<file path="src/rtl/trigger_unit_pkg.sv">
// trigger_unit_pkg: shared state encoding, edge-mode constants and default parameters
package trigger_unit_pkg;
  typedef enum logic [1:0] {S_IDLE, S_ARMED, S_RECORDING, S_DONE} state_t;
  localparam logic MODE_LEVEL = 1'b0;
  localparam logic MODE_EDGE = 1'b1;
  localparam int DEF_NUM_CH = 4;
  localparam int DEF_CNT_W = 16;
endpackage

</file>
<file path="src/rtl/trigger_qualifier.sv">
// trigger_qualifier: registers previous trigger lines (reset to ones) and produces the masked level/edge-qualified vector
module trigger_qualifier
  import trigger_unit_pkg::*;
#(
  parameter int NUM_CH = DEF_NUM_CH
) (
  input  logic              clk,
  input  logic              rst,
  input  logic [NUM_CH-1:0] trig,
  input  logic [NUM_CH-1:0] mask,
  input  logic              edge_mode,
  output logic [NUM_CH-1:0] qual
);
  logic [NUM_CH-1:0] prev_q, prev_d;
  always_comb begin
    prev_d = trig;
    qual = mask & ((edge_mode == MODE_EDGE) ? (trig & ~prev_q) : trig);
  end
  always_ff @(posedge clk) begin
    if (rst) prev_q <= '1;
    else prev_q <= prev_d;
  end
endmodule

</file>
<file path="src/rtl/trigger_unit.sv">
// trigger_unit: arm/trigger/record/done sequencer with post-trigger counter and sticky trigger source
module trigger_unit
  import trigger_unit_pkg::*;
#(
  parameter int NUM_CH = DEF_NUM_CH,
  parameter int CNT_W = DEF_CNT_W
) (
  input  logic              Clock,
  input  logic              Reset,
  input  logic              Armed,
  input  logic [NUM_CH-1:0] Trigger,
  input  logic [NUM_CH-1:0] ChannelMask,
  input  logic              EdgeMode,
  input  logic [CNT_W-1:0]  PostCount,
  input  logic              Rearm,
  output logic              EnableRecordingOut,
  output logic [NUM_CH-1:0] TriggerSource,
  output logic              Done
);
  logic [NUM_CH-1:0] qual;
  state_t state_q, state_d;
  logic [CNT_W-1:0] cnt_q, cnt_d;
  logic [NUM_CH-1:0] src_q, src_d;
  logic en_q, en_d, done_q, done_d;
  trigger_qualifier #(.NUM_CH(NUM_CH)) u_qual (
    .clk(Clock),
    .rst(Reset),
    .trig(Trigger),
    .mask(ChannelMask),
    .edge_mode(EdgeMode),
    .qual(qual)
  );
  always_comb begin
    state_d = state_q;
    cnt_d = cnt_q;
    src_d = src_q;
    case (state_q)
      S_IDLE: state_d = Armed ? S_ARMED : S_IDLE;
      S_ARMED:
        if (!Armed) state_d = S_IDLE;
        else if (|qual) begin
          state_d = S_RECORDING;
          cnt_d = PostCount;
          src_d = qual;
        end
      S_RECORDING:
        if (Rearm) begin
          state_d = S_IDLE;
          cnt_d = '0;
        end else if (cnt_q == CNT_W'(1)) begin
          state_d = S_DONE;
          cnt_d = '0;
        end else if (cnt_q != '0) cnt_d = cnt_q - CNT_W'(1);
      S_DONE: state_d = Rearm ? S_IDLE : S_DONE;
      default: state_d = S_IDLE;
    endcase
    en_d = state_d == S_RECORDING;
    done_d = state_d == S_DONE;
  end
  always_ff @(posedge Clock) begin
    if (Reset) begin
      state_q <= S_IDLE;
      cnt_q <= '0;
      src_q <= '0;
      en_q <= 1'b0;
      done_q <= 1'b0;
    end else begin
      state_q <= state_d;
      cnt_q <= cnt_d;
      src_q <= src_d;
      en_q <= en_d;
      done_q <= done_d;
    end
  end
  assign EnableRecordingOut = en_q;
  assign TriggerSource = src_q;
  assign Done = done_q;
endmodule

</file>
<file path="config.mk">
export PLATFORM = asap7
export DESIGN_NAME = trigger_unit
export DESIGN_NICKNAME = d
export VERILOG_FILES = /design/src/rtl/trigger_unit_pkg.sv /design/src/rtl/trigger_qualifier.sv /design/src/rtl/trigger_unit.sv
export SDC_FILE = /design/constraint.sdc
export NUM_CORES = 1
export LEC_CHECK = 0
export BUFFER_PORTS_ARGS = -buffer_cell BUFx2_ASAP7_75t_R
export CORE_MARGIN = 2
export CORE_UTILIZATION = 60
export CORNER = TC
export CTS_BUF_LIST = BUFx16f_ASAP7_75t_R
export CTS_CLUSTER_SIZE = 12
export DETAILED_ROUTE_END_ITERATION = 7
export HOLD_SLACK_MARGIN = 12.0
export PLACE_DENSITY = 0.83
export REMOVE_ABC_BUFFERS = 1
export SYNTH_ARGS = -nofsm -noshare
export SYNTH_HDL_FRONTEND = slang
export SYNTH_SLANG_ARGS = --single-unit
</file>
<file path="constraint.sdc">
# times in ps, capacitances in fF
create_clock -name Clock -period 430 [get_ports Clock]
set_input_delay 86 -clock Clock [delete_from_list [all_inputs] [get_ports Clock]]
set_output_delay 86 -clock Clock [all_outputs]
set_load 2 [all_outputs]
</file>
==> impl_metrics.env, run 1 <==
export IMPL_drtIter0Drc=28
export IMPL_crit_end="cnt_q[6]"
export IMPL_setup_worst_path_start="cnt_q[7]"
export IMPL_drt_total_wl_um=506
export IMPL_grt_pass1_wl_um=801
export IMPL_synthSimpleGateAreaFrac_pct=22.1
export IMPL_hold_viol=0
export IMPL_synthArstFlopShare_pct=0
export IMPL_die_y_um=10.4
export IMPL_register_area_um2=8.16
export IMPL_fillerInstances=206
export IMPL_rows=23
export IMPL_power_leakage_nw=25.0
export IMPL_status="finished, final reports clean"
export IMPL_multiInputGateArea_um2=14.3
export IMPL_seq_area_frac_synth_pct=33.3
export IMPL_placedCellCount=254
export IMPL_reg2reg_to="cnt_q[6]"
export IMPL_max_freq_mhz=2950
export IMPL_grt_max_degree=20
export IMPL_cp_data_arrival_time_ps=365
export IMPL_skew_ps=3.36
export IMPL_via_per_inst=7.21
export IMPL_postSynthAreaPerCell_um2=0.134
export IMPL_syn_instance_count=183
export IMPL_vias=1861
export IMPL_utilization_pct=72.1
export IMPL_post_drt_wl_per_cell_um=1.96
export IMPL_clockBufferDepth=2
export IMPL_root_buffer="BUFx16f"
export IMPL_hold_buffers=0
export IMPL_drive_gt1_share_pct=41.5
export IMPL_end_kind="register"
export IMPL_synth_compound_area_share_pct=31.6
export IMPL_crit_reg2reg_launch="cnt_q[7]"
export IMPL_ys_types=34
export IMPL_synthFlopType="DFFHQNx1"
export IMPL_synth_xor_area_share_pct=4.58
export IMPL_htree_num_levels=1
export IMPL_drt_pass1_iter_count=3
export IMPL_required_ps=456
export IMPL_worstRegToRegCells=5
export IMPL_setup_tns_ps=0
export IMPL_core_region_area_um2=39.2
export IMPL_cts_buffers_inserted=3
export IMPL_layout_common_cells="34 x BUFx2, 28 x DFFHQNx1, 17 x AND3x1"
export IMPL_finalSetupViolCount=0
export IMPL_slew_headroom_pct=62.4
export IMPL_ir_worst_vdd_mv=3.80
export IMPL_gp_congestion=0.495
export IMPL_cts_sinks=28
export IMPL_instances_no_fill=258
export IMPL_area_delta_synth_final_pct=15.4
export IMPL_critPathLaunchType="register"
export IMPL_r2r_setup_slack_ps=91
export IMPL_ys_ff_latch=28
export IMPL_die_x_um=10.4
export IMPL_die_area_um2=108
export IMPL_synth_area_um2=24.5
export IMPL_postCtsSetupBuffers=0
export IMPL_cts_tree="done"
export IMPL_powerDensity_nw_per_um2=7870
export IMPL_drv_cap=0
export IMPL_power_uw=223
export IMPL_clk_pin_slew_ps=14
export IMPL_ant_nets=0
export IMPL_io_buffers=34
export IMPL_timing_final_crit_share_pct=78.8
export IMPL_drcViolationCount=0
export IMPL_critical_path_peak_fanout=12
export IMPL_final_common_cell="BUFx2"
export IMPL_min_period_ps=339
export IMPL_rsz0062_at_grt="false"
export IMPL_overflow=0
export IMPL_initial_utilization_pct=62.5
export IMPL_antenna_cells=0
export IMPL_holdCritPathClass="reg -> reg"
export IMPL_hold_slack_ps=64.3
export IMPL_grt_use_total_pct=5.55
export IMPL_tightest_slew_ps=120
export IMPL_grt_pass1_vias=1683
export IMPL_hold_start="cnt_q[15]"
export IMPL_fin_nets=242
export IMPL_ys_warn_count=1
export IMPL_clk_latency_ps=39
export IMPL_maxSlewViolCount=0
export IMPL_io_pins=35
export IMPL_synth_comb_area_leader="compound AO/OA/AOI/OAI gates"
export IMPL_path_class="reg -> reg"
export IMPL_hpwl_um=376
export IMPL_ctsResizeCount=0
export IMPL_synthAdderAreaFrac_pct=0
## cell type report
cell class	count	area share (%)
inverter	16	2.52
timing repair buffer	37	9.69
tap	46	4.74
sequential	28	28.9
clock buffer	3	3.40
clock inverter	1	0.258
multi-input combinational	127	50.5
## worst min-delay path by stage
| stage | slack (ps) | cells after the start | endpoint |
|---|---|---|---|
| floorplan | 60 | 1 | cnt_q[15] |
| global placement | 63 | 1 | cnt_q[15] |
| detailed placement | 64 | 1 | cnt_q[15] |
| CTS | 65 | 1 | cnt_q[15] |
| global route | 67 | 1 | cnt_q[15] |
| finish | 64 | 1 | cnt_q[15] |
## power by group
part           internal (mW)  switching (mW)
combinational         0.0313          0.0258
sequential            0.0832         0.00470
clock                 0.0494          0.0284
total                  0.164          0.0588
## synthesized netlist by cell type (all sizes together), types with 6 or more instances
library cell  count  area (um^2)
NOR2              6        0.525
AND2              6        0.525
AND3             17         1.49
DFFHQN           28         8.16
OA211            12         1.40
BUF              12         1.34
AOI211            7         1.22
AND4              8        0.860
NAND2             8        0.700
XNOR2             6        0.962
INV              16        0.714
AO21             12         1.06
OA21             10         1.02
AOI21             8        0.933
## sequential cells by signal, indices dropped and copies added, names as in the netlist
signal / cells
EnableRecordingOut: 1
u_qual.prev_q: 4
TriggerSource: 4
state_q: 2
cnt_q: 16
Done: 1
## critical path: stages (launching register included)
cell and delay, ps:
DFFHQNx1 69, AND4x2 51, AND5x2 48, NAND3x1 35, NAND2x1 75, OA211x2 47
## cell families (layout without fill, tap and decap cells)
kind of cell | Yosys count | count (layout)
AOI/OAI and AO/OA | 64 | 64
xor gates and xnor gates | 7 | 7
buffers and inverters | 28 | 57
DFF | 28 | 28
and+or+nand+nor | 56 | 56
## through the flow
stage,setup WS [ps],cell area [um^2]
4_1_cts,94.7,28.3
3_3_place_gp,79.5,27.3
5_1_grt,84.0,28.3
2_1_floorplan,71.3,23.2
6_report,91.3,28.3
3_5_place_dp,75.1,27.3
## routing by layer
metal  global-route usage (%)  wire [um]
M5                       2.57         32
M6                          0          0
M3                       10.8        243
M7                          0          0
M4                       1.61         48
M2                       12.0        183
(Power assumes the default switching activity.)
==> run 2, diff against run 1 <==
--- a/config.mk
+++ b/config.mk
@@ -7,13 +7,13 @@
 export LEC_CHECK = 0
 export BUFFER_PORTS_ARGS = -buffer_cell BUFx2_ASAP7_75t_R
 export CORE_MARGIN = 2
-export CORE_UTILIZATION = 60
+export CORE_UTILIZATION = 56
 export CORNER = TC
 export CTS_BUF_LIST = BUFx16f_ASAP7_75t_R
 export CTS_CLUSTER_SIZE = 12
 export DETAILED_ROUTE_END_ITERATION = 7
 export HOLD_SLACK_MARGIN = 12.0
-export PLACE_DENSITY = 0.83
+export PLACE_DENSITY = 0.78
 export REMOVE_ABC_BUFFERS = 1
 export SYNTH_ARGS = -nofsm -noshare
 export SYNTH_HDL_FRONTEND = slang
==> constraint.sdc (replaced) <==
# times in ps, capacitances in fF
create_clock -name Clock -period 339 [get_ports Clock]
set_input_delay 67.8 -clock Clock [delete_from_list [all_inputs] [get_ports Clock]]
set_output_delay 67.8 -clock Clock [all_outputs]
set_load 2 [all_outputs]
==> run 2 against run 1 <==
Net effect:
- global-route usage rose by 0.32 points
- highest routed layer unchanged
- clock power grew 27%
- total power up 28%
- critical path depth rose by 2
- register-to-register slack got worse by 59 ps
- largest power group unchanged
- sequential share of layout area is 0.70 points lower
- critical path type unchanged
- design area rose by 2.5%
- sequential power grew 26%
- flip-flop and latch count stayed put
- critical endpoint is now cnt_q[8]
==> impl_metrics.env, run 2 (synthesis results as in run 1) <==
export IMPL_rsz0062_at_grt="false"
export IMPL_cpMostUsedCell="OA21x2"
export IMPL_cp_data_arrival_time_ps=334
export IMPL_hpwl_um=417
export IMPL_holdPathStages=2
export IMPL_timing_final_crit_share_pct=90.5
export IMPL_finalSetupViolCount=0
export IMPL_path_cells="AND4x2 > AND5x2 > NAND3x1 > BUFx3 > OA21x2 > AOI21x1 > OA21x2"
export IMPL_cts_sinks=28
export IMPL_initial_utilization_pct=60.4
export IMPL_r2r_setup_slack_ps=32
export IMPL_cpMaxStageDelayCell="DFFHQNx1"
export IMPL_grt_pass1_wl_um=868
export IMPL_hold_start="Trigger[0]"
export IMPL_min_period_ps=307
export IMPL_reg2reg_to="cnt_q[8]"
export IMPL_cts_buffers_inserted=3
export IMPL_vias=1910
export IMPL_postCtsSetupBuffers=0
export IMPL_grt_pass1_vias=1842
export IMPL_power_leakage_nw=26.3
export IMPL_drive_gt1_share_pct=43.6
export IMPL_ir_worst_vdd_mv=5.11
export IMPL_ctsResizeCount=0
export IMPL_worstRegToRegCells=7
export IMPL_hold_viol=0
export IMPL_critPathLaunchType="register"
export IMPL_ant_nets=0
export IMPL_via_per_inst=7.18
export IMPL_hold_buffers=0
export IMPL_core_region_area_um2=40.6
export IMPL_largest_register_ff_count=16
export IMPL_grt_use_total_pct=5.87
export IMPL_drcViolationCount=0
export IMPL_end_kind="register"
export IMPL_antenna_cells=0
export IMPL_htree_num_levels=1
export IMPL_fin_nets=250
export IMPL_cpPeakStageDelay_ps=67
export IMPL_maxSlewViolCount=0
export IMPL_drt_pass1_iter_count=2
export IMPL_tightest_slew_ps=124
export IMPL_overflow=0
export IMPL_holdCritPathClass="in -> reg"
export IMPL_powerDensity_nw_per_um2=9850
export IMPL_setup_tns_ps=0
export IMPL_grt_max_degree=18
export IMPL_drv_cap=0
export IMPL_drtIter0Drc=39
export IMPL_required_ps=367
export IMPL_io_buffers=34
export IMPL_root_buffer="BUFx16f"
export IMPL_slew_headroom_pct=61.2
export IMPL_critical_path_peak_fanout=17
export IMPL_die_y_um=10.6
export IMPL_drt_total_wl_um=533
export IMPL_instances_no_fill=266
export IMPL_post_drt_wl_per_cell_um=2.00
export IMPL_gp_congestion=0.528
export IMPL_clk_latency_ps=38
export IMPL_max_freq_mhz=3260
export IMPL_layout_common_cells="34 x BUFx2, 28 x DFFHQNx1, 17 x AND3x1"
export IMPL_largest_register="cnt_q"
export IMPL_crit_family="simple AND/OR/NAND/NOR gates"
export IMPL_area_delta_synth_final_pct=18.2
export IMPL_crit_reg2reg_launch="cnt_q[5]"
export IMPL_status="finished, final reports clean"
export IMPL_clockBufferDepth=2
export IMPL_die_area_um2=113
export IMPL_path_buf_inv=1
export IMPL_io_pins=35
export IMPL_path_class="reg -> reg"
export IMPL_cts_tree="done"
export IMPL_die_x_um=10.6
export IMPL_clk_pin_slew_ps=13
export IMPL_skew_ps=2.00
export IMPL_final_common_cell="BUFx2"
export IMPL_rows=23
export IMPL_placedCellCount=262
export IMPL_hold_end="u_qual.prev_q[0]"
## run 2: changes by cell type in the layout (fill, tap and decap cells not counted), sizes merged
| cell | before | now |
|---|---|---|
| BUF | 40 | 48 |
## run 2: area by class of cell
| type | count | area, um^2 |
|---|---|---|
| Multi-Input combinational cell | 127 | 14.3 |
| Fill cell | 210 | 11.6 |
| Sequential cell | 28 | 8.16 |
| Timing Repair Buffer | 45 | 3.44 |
| Tap cell | 46 | 1.34 |
| Clock buffer | 3 | 0.962 |
| Inverter | 16 | 0.714 |
| Clock inverter | 1 | 0.0729 |
## run 2: worst max path at each step
stage | from | depth (start not counted) | to
floorplan | state_q[1] | 5 | cnt_q[3]
global placement | EdgeMode | 8 | cnt_q[3]
detailed placement | EdgeMode | 8 | cnt_q[11]
CTS | cnt_q[5] | 7 | cnt_q[8]
global route | cnt_q[5] | 7 | cnt_q[8]
finish | cnt_q[5] | 7 | cnt_q[8]
## run 2: stage by stage
step | total power [mW] | util [%] | setup slack, ps | instance area [um^2] | hold slack, ps
after CTS | 0.285 | 71.5 | 39.0 | 29.0 | 55.7
after detailed placement | 0.188 | 68.9 | 25.1 | 28.0 | 65.2
after floorplan | 0.172 | - | -6.28 | 23.2 | 60.0
after global routing | 0.292 | 71.5 | 27.5 | 29.0 | 55.4
after global placement | 0.187 | 68.9 | 28.9 | 28.0 | 63.1
final | 0.286 | 71.5 | 32.4 | 29.0 | 55.7
## run 2: metal layers
| layer | GRT usage [%] | up-vias | wire length (um) |
|---|---|---|---|
| M7 | 0 | - | 0 |
| M6 | 0 | 0 | 0 |
| M5 | 2.33 | 0 | 34 |
| M4 | 1.76 | 26 | 40 |
| M3 | 12.0 | 103 | 262 |
| M2 | 12.2 | 1038 | 196 |
| M1 | - | 743 | - |
## run 2: report_power, final
part           leakage [nW]  switching, mW  internal (mW)
logic                  18.5         0.0343         0.0416
registers              6.20        0.00506          0.106
clock network          1.61         0.0362         0.0627
total                  26.3         0.0756          0.210
==> run 3, diff against run 2 <==
--- a/config.mk
+++ b/config.mk
@@ -7,13 +7,13 @@
 export LEC_CHECK = 0
 export BUFFER_PORTS_ARGS = -buffer_cell BUFx2_ASAP7_75t_R
 export CORE_MARGIN = 2
-export CORE_UTILIZATION = 56
+export CORE_UTILIZATION = 44
 export CORNER = TC
 export CTS_BUF_LIST = BUFx16f_ASAP7_75t_R
 export CTS_CLUSTER_SIZE = 12
 export DETAILED_ROUTE_END_ITERATION = 7
 export HOLD_SLACK_MARGIN = 12.0
-export PLACE_DENSITY = 0.78
+export PLACE_DENSITY = 0.64
 export REMOVE_ABC_BUFFERS = 1
 export SYNTH_ARGS = -nofsm -noshare
 export SYNTH_HDL_FRONTEND = slang
==> run 3 against run 2 <==
Net effect:
- utilization down 17 points
- sequential power hardly changed
- non-clock buffer count decreased by 1
- largest cell class unchanged
- largest power group unchanged
- via count shrank 1.8%
- register-to-register slack got worse by 8 ps
- combinational power fell by 1%
- critical endpoint is now cnt_q[15]
- clock-buffer cell count unchanged
- global-route usage is 0.99 points lower
- final cell count grew 2.6%
- critical path type unchanged
==> impl_metrics.env, run 3 (synthesis results as in run 1) <==
export IMPL_die_x_um=11.5
export IMPL_root_buffer="BUFx16f"
export IMPL_layout_common_cells="34 x BUFx2, 28 x DFFHQNx1, 17 x AND3x1"
export IMPL_fin_area_um2=29.1
export IMPL_vias=1876
export IMPL_critical_path_peak_fanout=13
export IMPL_placedCellCount=269
export IMPL_instances_no_fill=273
export IMPL_grt_pass1_wl_um=856
export IMPL_switching_share_pct=26.4
export IMPL_timing_final_crit_share_pct=92.7
export IMPL_ir_worst_vdd_mv=3.07
export IMPL_maxSlewViolCount=0
export IMPL_clk_latency_ps=38
export IMPL_fin_nets=249
export IMPL_min_period_ps=314
export IMPL_power_uw=285
export IMPL_postCtsSetupBuffers=0
export IMPL_hold_viol=0
export IMPL_io_buffers=34
export IMPL_drt_total_wl_um=522
export IMPL_status="finished, final reports clean"
export IMPL_io_pins=35
export IMPL_initial_utilization_pct=45.5
export IMPL_antenna_cells=0
export IMPL_cp_data_arrival_time_ps=336
export IMPL_post_drt_wl_per_cell_um=1.91
export IMPL_drv_cap=0
export IMPL_rsz0062_at_grt="false"
export IMPL_max_freq_mhz=3180
export IMPL_drcViolationCount=0
export IMPL_holdCritPathClass="in -> reg"
export IMPL_power_frac_seq_pct=38.9
export IMPL_clockBufferDepth=2
export IMPL_skew_ps=1.80
export IMPL_end_kind="register"
export IMPL_drive_gt1_share_pct=43.4
export IMPL_die_y_um=11.5
export IMPL_hold_slack_ps=54.7
export IMPL_slew_headroom_pct=60.7
export IMPL_fillerInstances=276
export IMPL_ctsResizeCount=0
export IMPL_gp_congestion=0.558
export IMPL_rows=27
export IMPL_path_class="reg -> reg"
export IMPL_finalSetupViolCount=0
export IMPL_setup_tns_ps=0
export IMPL_drt_pass1_iter_count=2
export IMPL_tightest_slew_ps=126
export IMPL_largest_register_ff_count=16
export IMPL_cts_sinks=28
export IMPL_hold_buffers=0
export IMPL_hpwl_um=406
export IMPL_p_int_uw=210
export IMPL_pwr_share_comb_pct=26.3
export IMPL_clk_pin_slew_ps=13
export IMPL_placed_area_um2=28.1
export IMPL_required_ps=361
export IMPL_die_area_um2=131
export IMPL_p_sw_uw=75.2
export IMPL_grt_use_total_pct=4.87
export IMPL_final_common_cell="BUFx2"
export IMPL_powerDensity_nw_per_um2=9770
export IMPL_via_per_inst=6.87
export IMPL_drtIter0Drc=69
export IMPL_ant_nets=0
export IMPL_area_delta_synth_final_pct=18.8
export IMPL_htree_num_levels=1
export IMPL_p_clk_share_pct=34.8
export IMPL_grt_pass1_vias=1805
export IMPL_overflow=0
export IMPL_largest_register="cnt_q"
export IMPL_cts_buffers_inserted=3
export IMPL_register_area_um2=8.16
export IMPL_critPathLaunchType="register"
export IMPL_grt_max_degree=18
export IMPL_core_region_area_um2=53.9
export IMPL_multiInputGateArea_um2=14.3
export IMPL_cts_tree="done"
export IMPL_power_leakage_nw=26.1
## run 3: worst max-delay path, stage by stage, from the launching register on
cell and delay, ps:
DFFHQNx1 68, AND4x2 53, AND5x2 48, NAND3x1 17, BUFx3 34, OA21x2 23, OA211x2 35, AOI211x1 15
## run 3: stage by stage
| step | worst slack, ps | utilization, % |
|---|---|---|
| after floorplan | -6.28 | - |
| after global placement | 23.2 | 52.1 |
| after detailed placement | 19.5 | 52.1 |
| after CTS | 27.7 | 54.0 |
| after global routing | 19.5 | 54.0 |
| final | 24.7 | 54.0 |
## run 3: path summary, 6_finish.rpt
path / from / endpoint / slack, ps / cells past startpoint
max: cnt_q[5] / cnt_q[15] / 25 / 7
min: Trigger[2] / u_qual.prev_q[2] / 55 / 2
min reg2reg: cnt_q[15] / cnt_q[15] / 67 / 1
max reg2reg: cnt_q[5] / cnt_q[15] / 25 / 7
## run 3: layout make-up
cell class / instances / share of cell area (%)
clock inverter: 1 / 0.250
tap: 54 / 5.40
multi-input combinational: 127 / 49.1
clock buffer: 3 / 3.30
timing repair buffer: 44 / 11.5
sequential: 28 / 28.0
inverter: 16 / 2.45
## run 3: layer usage
layer  GRT usage, %  share of wire (%)  up-vias  routed length, um
M2             10.4                 37      983                195
M3             9.61                 47      123                247
M5             2.76                7.7        0                 40
M6                0                  0        0                  0
M4            0.955                7.3       29                 38
M1                -                  -      741                  -
M7                0                  0        -                  0
## run 3: power by group through the flow
stage	sequential (mW)	clock, mW	combinational [mW]
2_1_floorplan	0.113	0	0.0589
3_3_place_gp	0.113	0	0.0739
3_5_place_dp	0.113	0	0.0745
4_1_cts	0.111	0.0999	0.0748
5_1_grt	0.111	0.103	0.0783
6_report	0.111	0.0991	0.0748
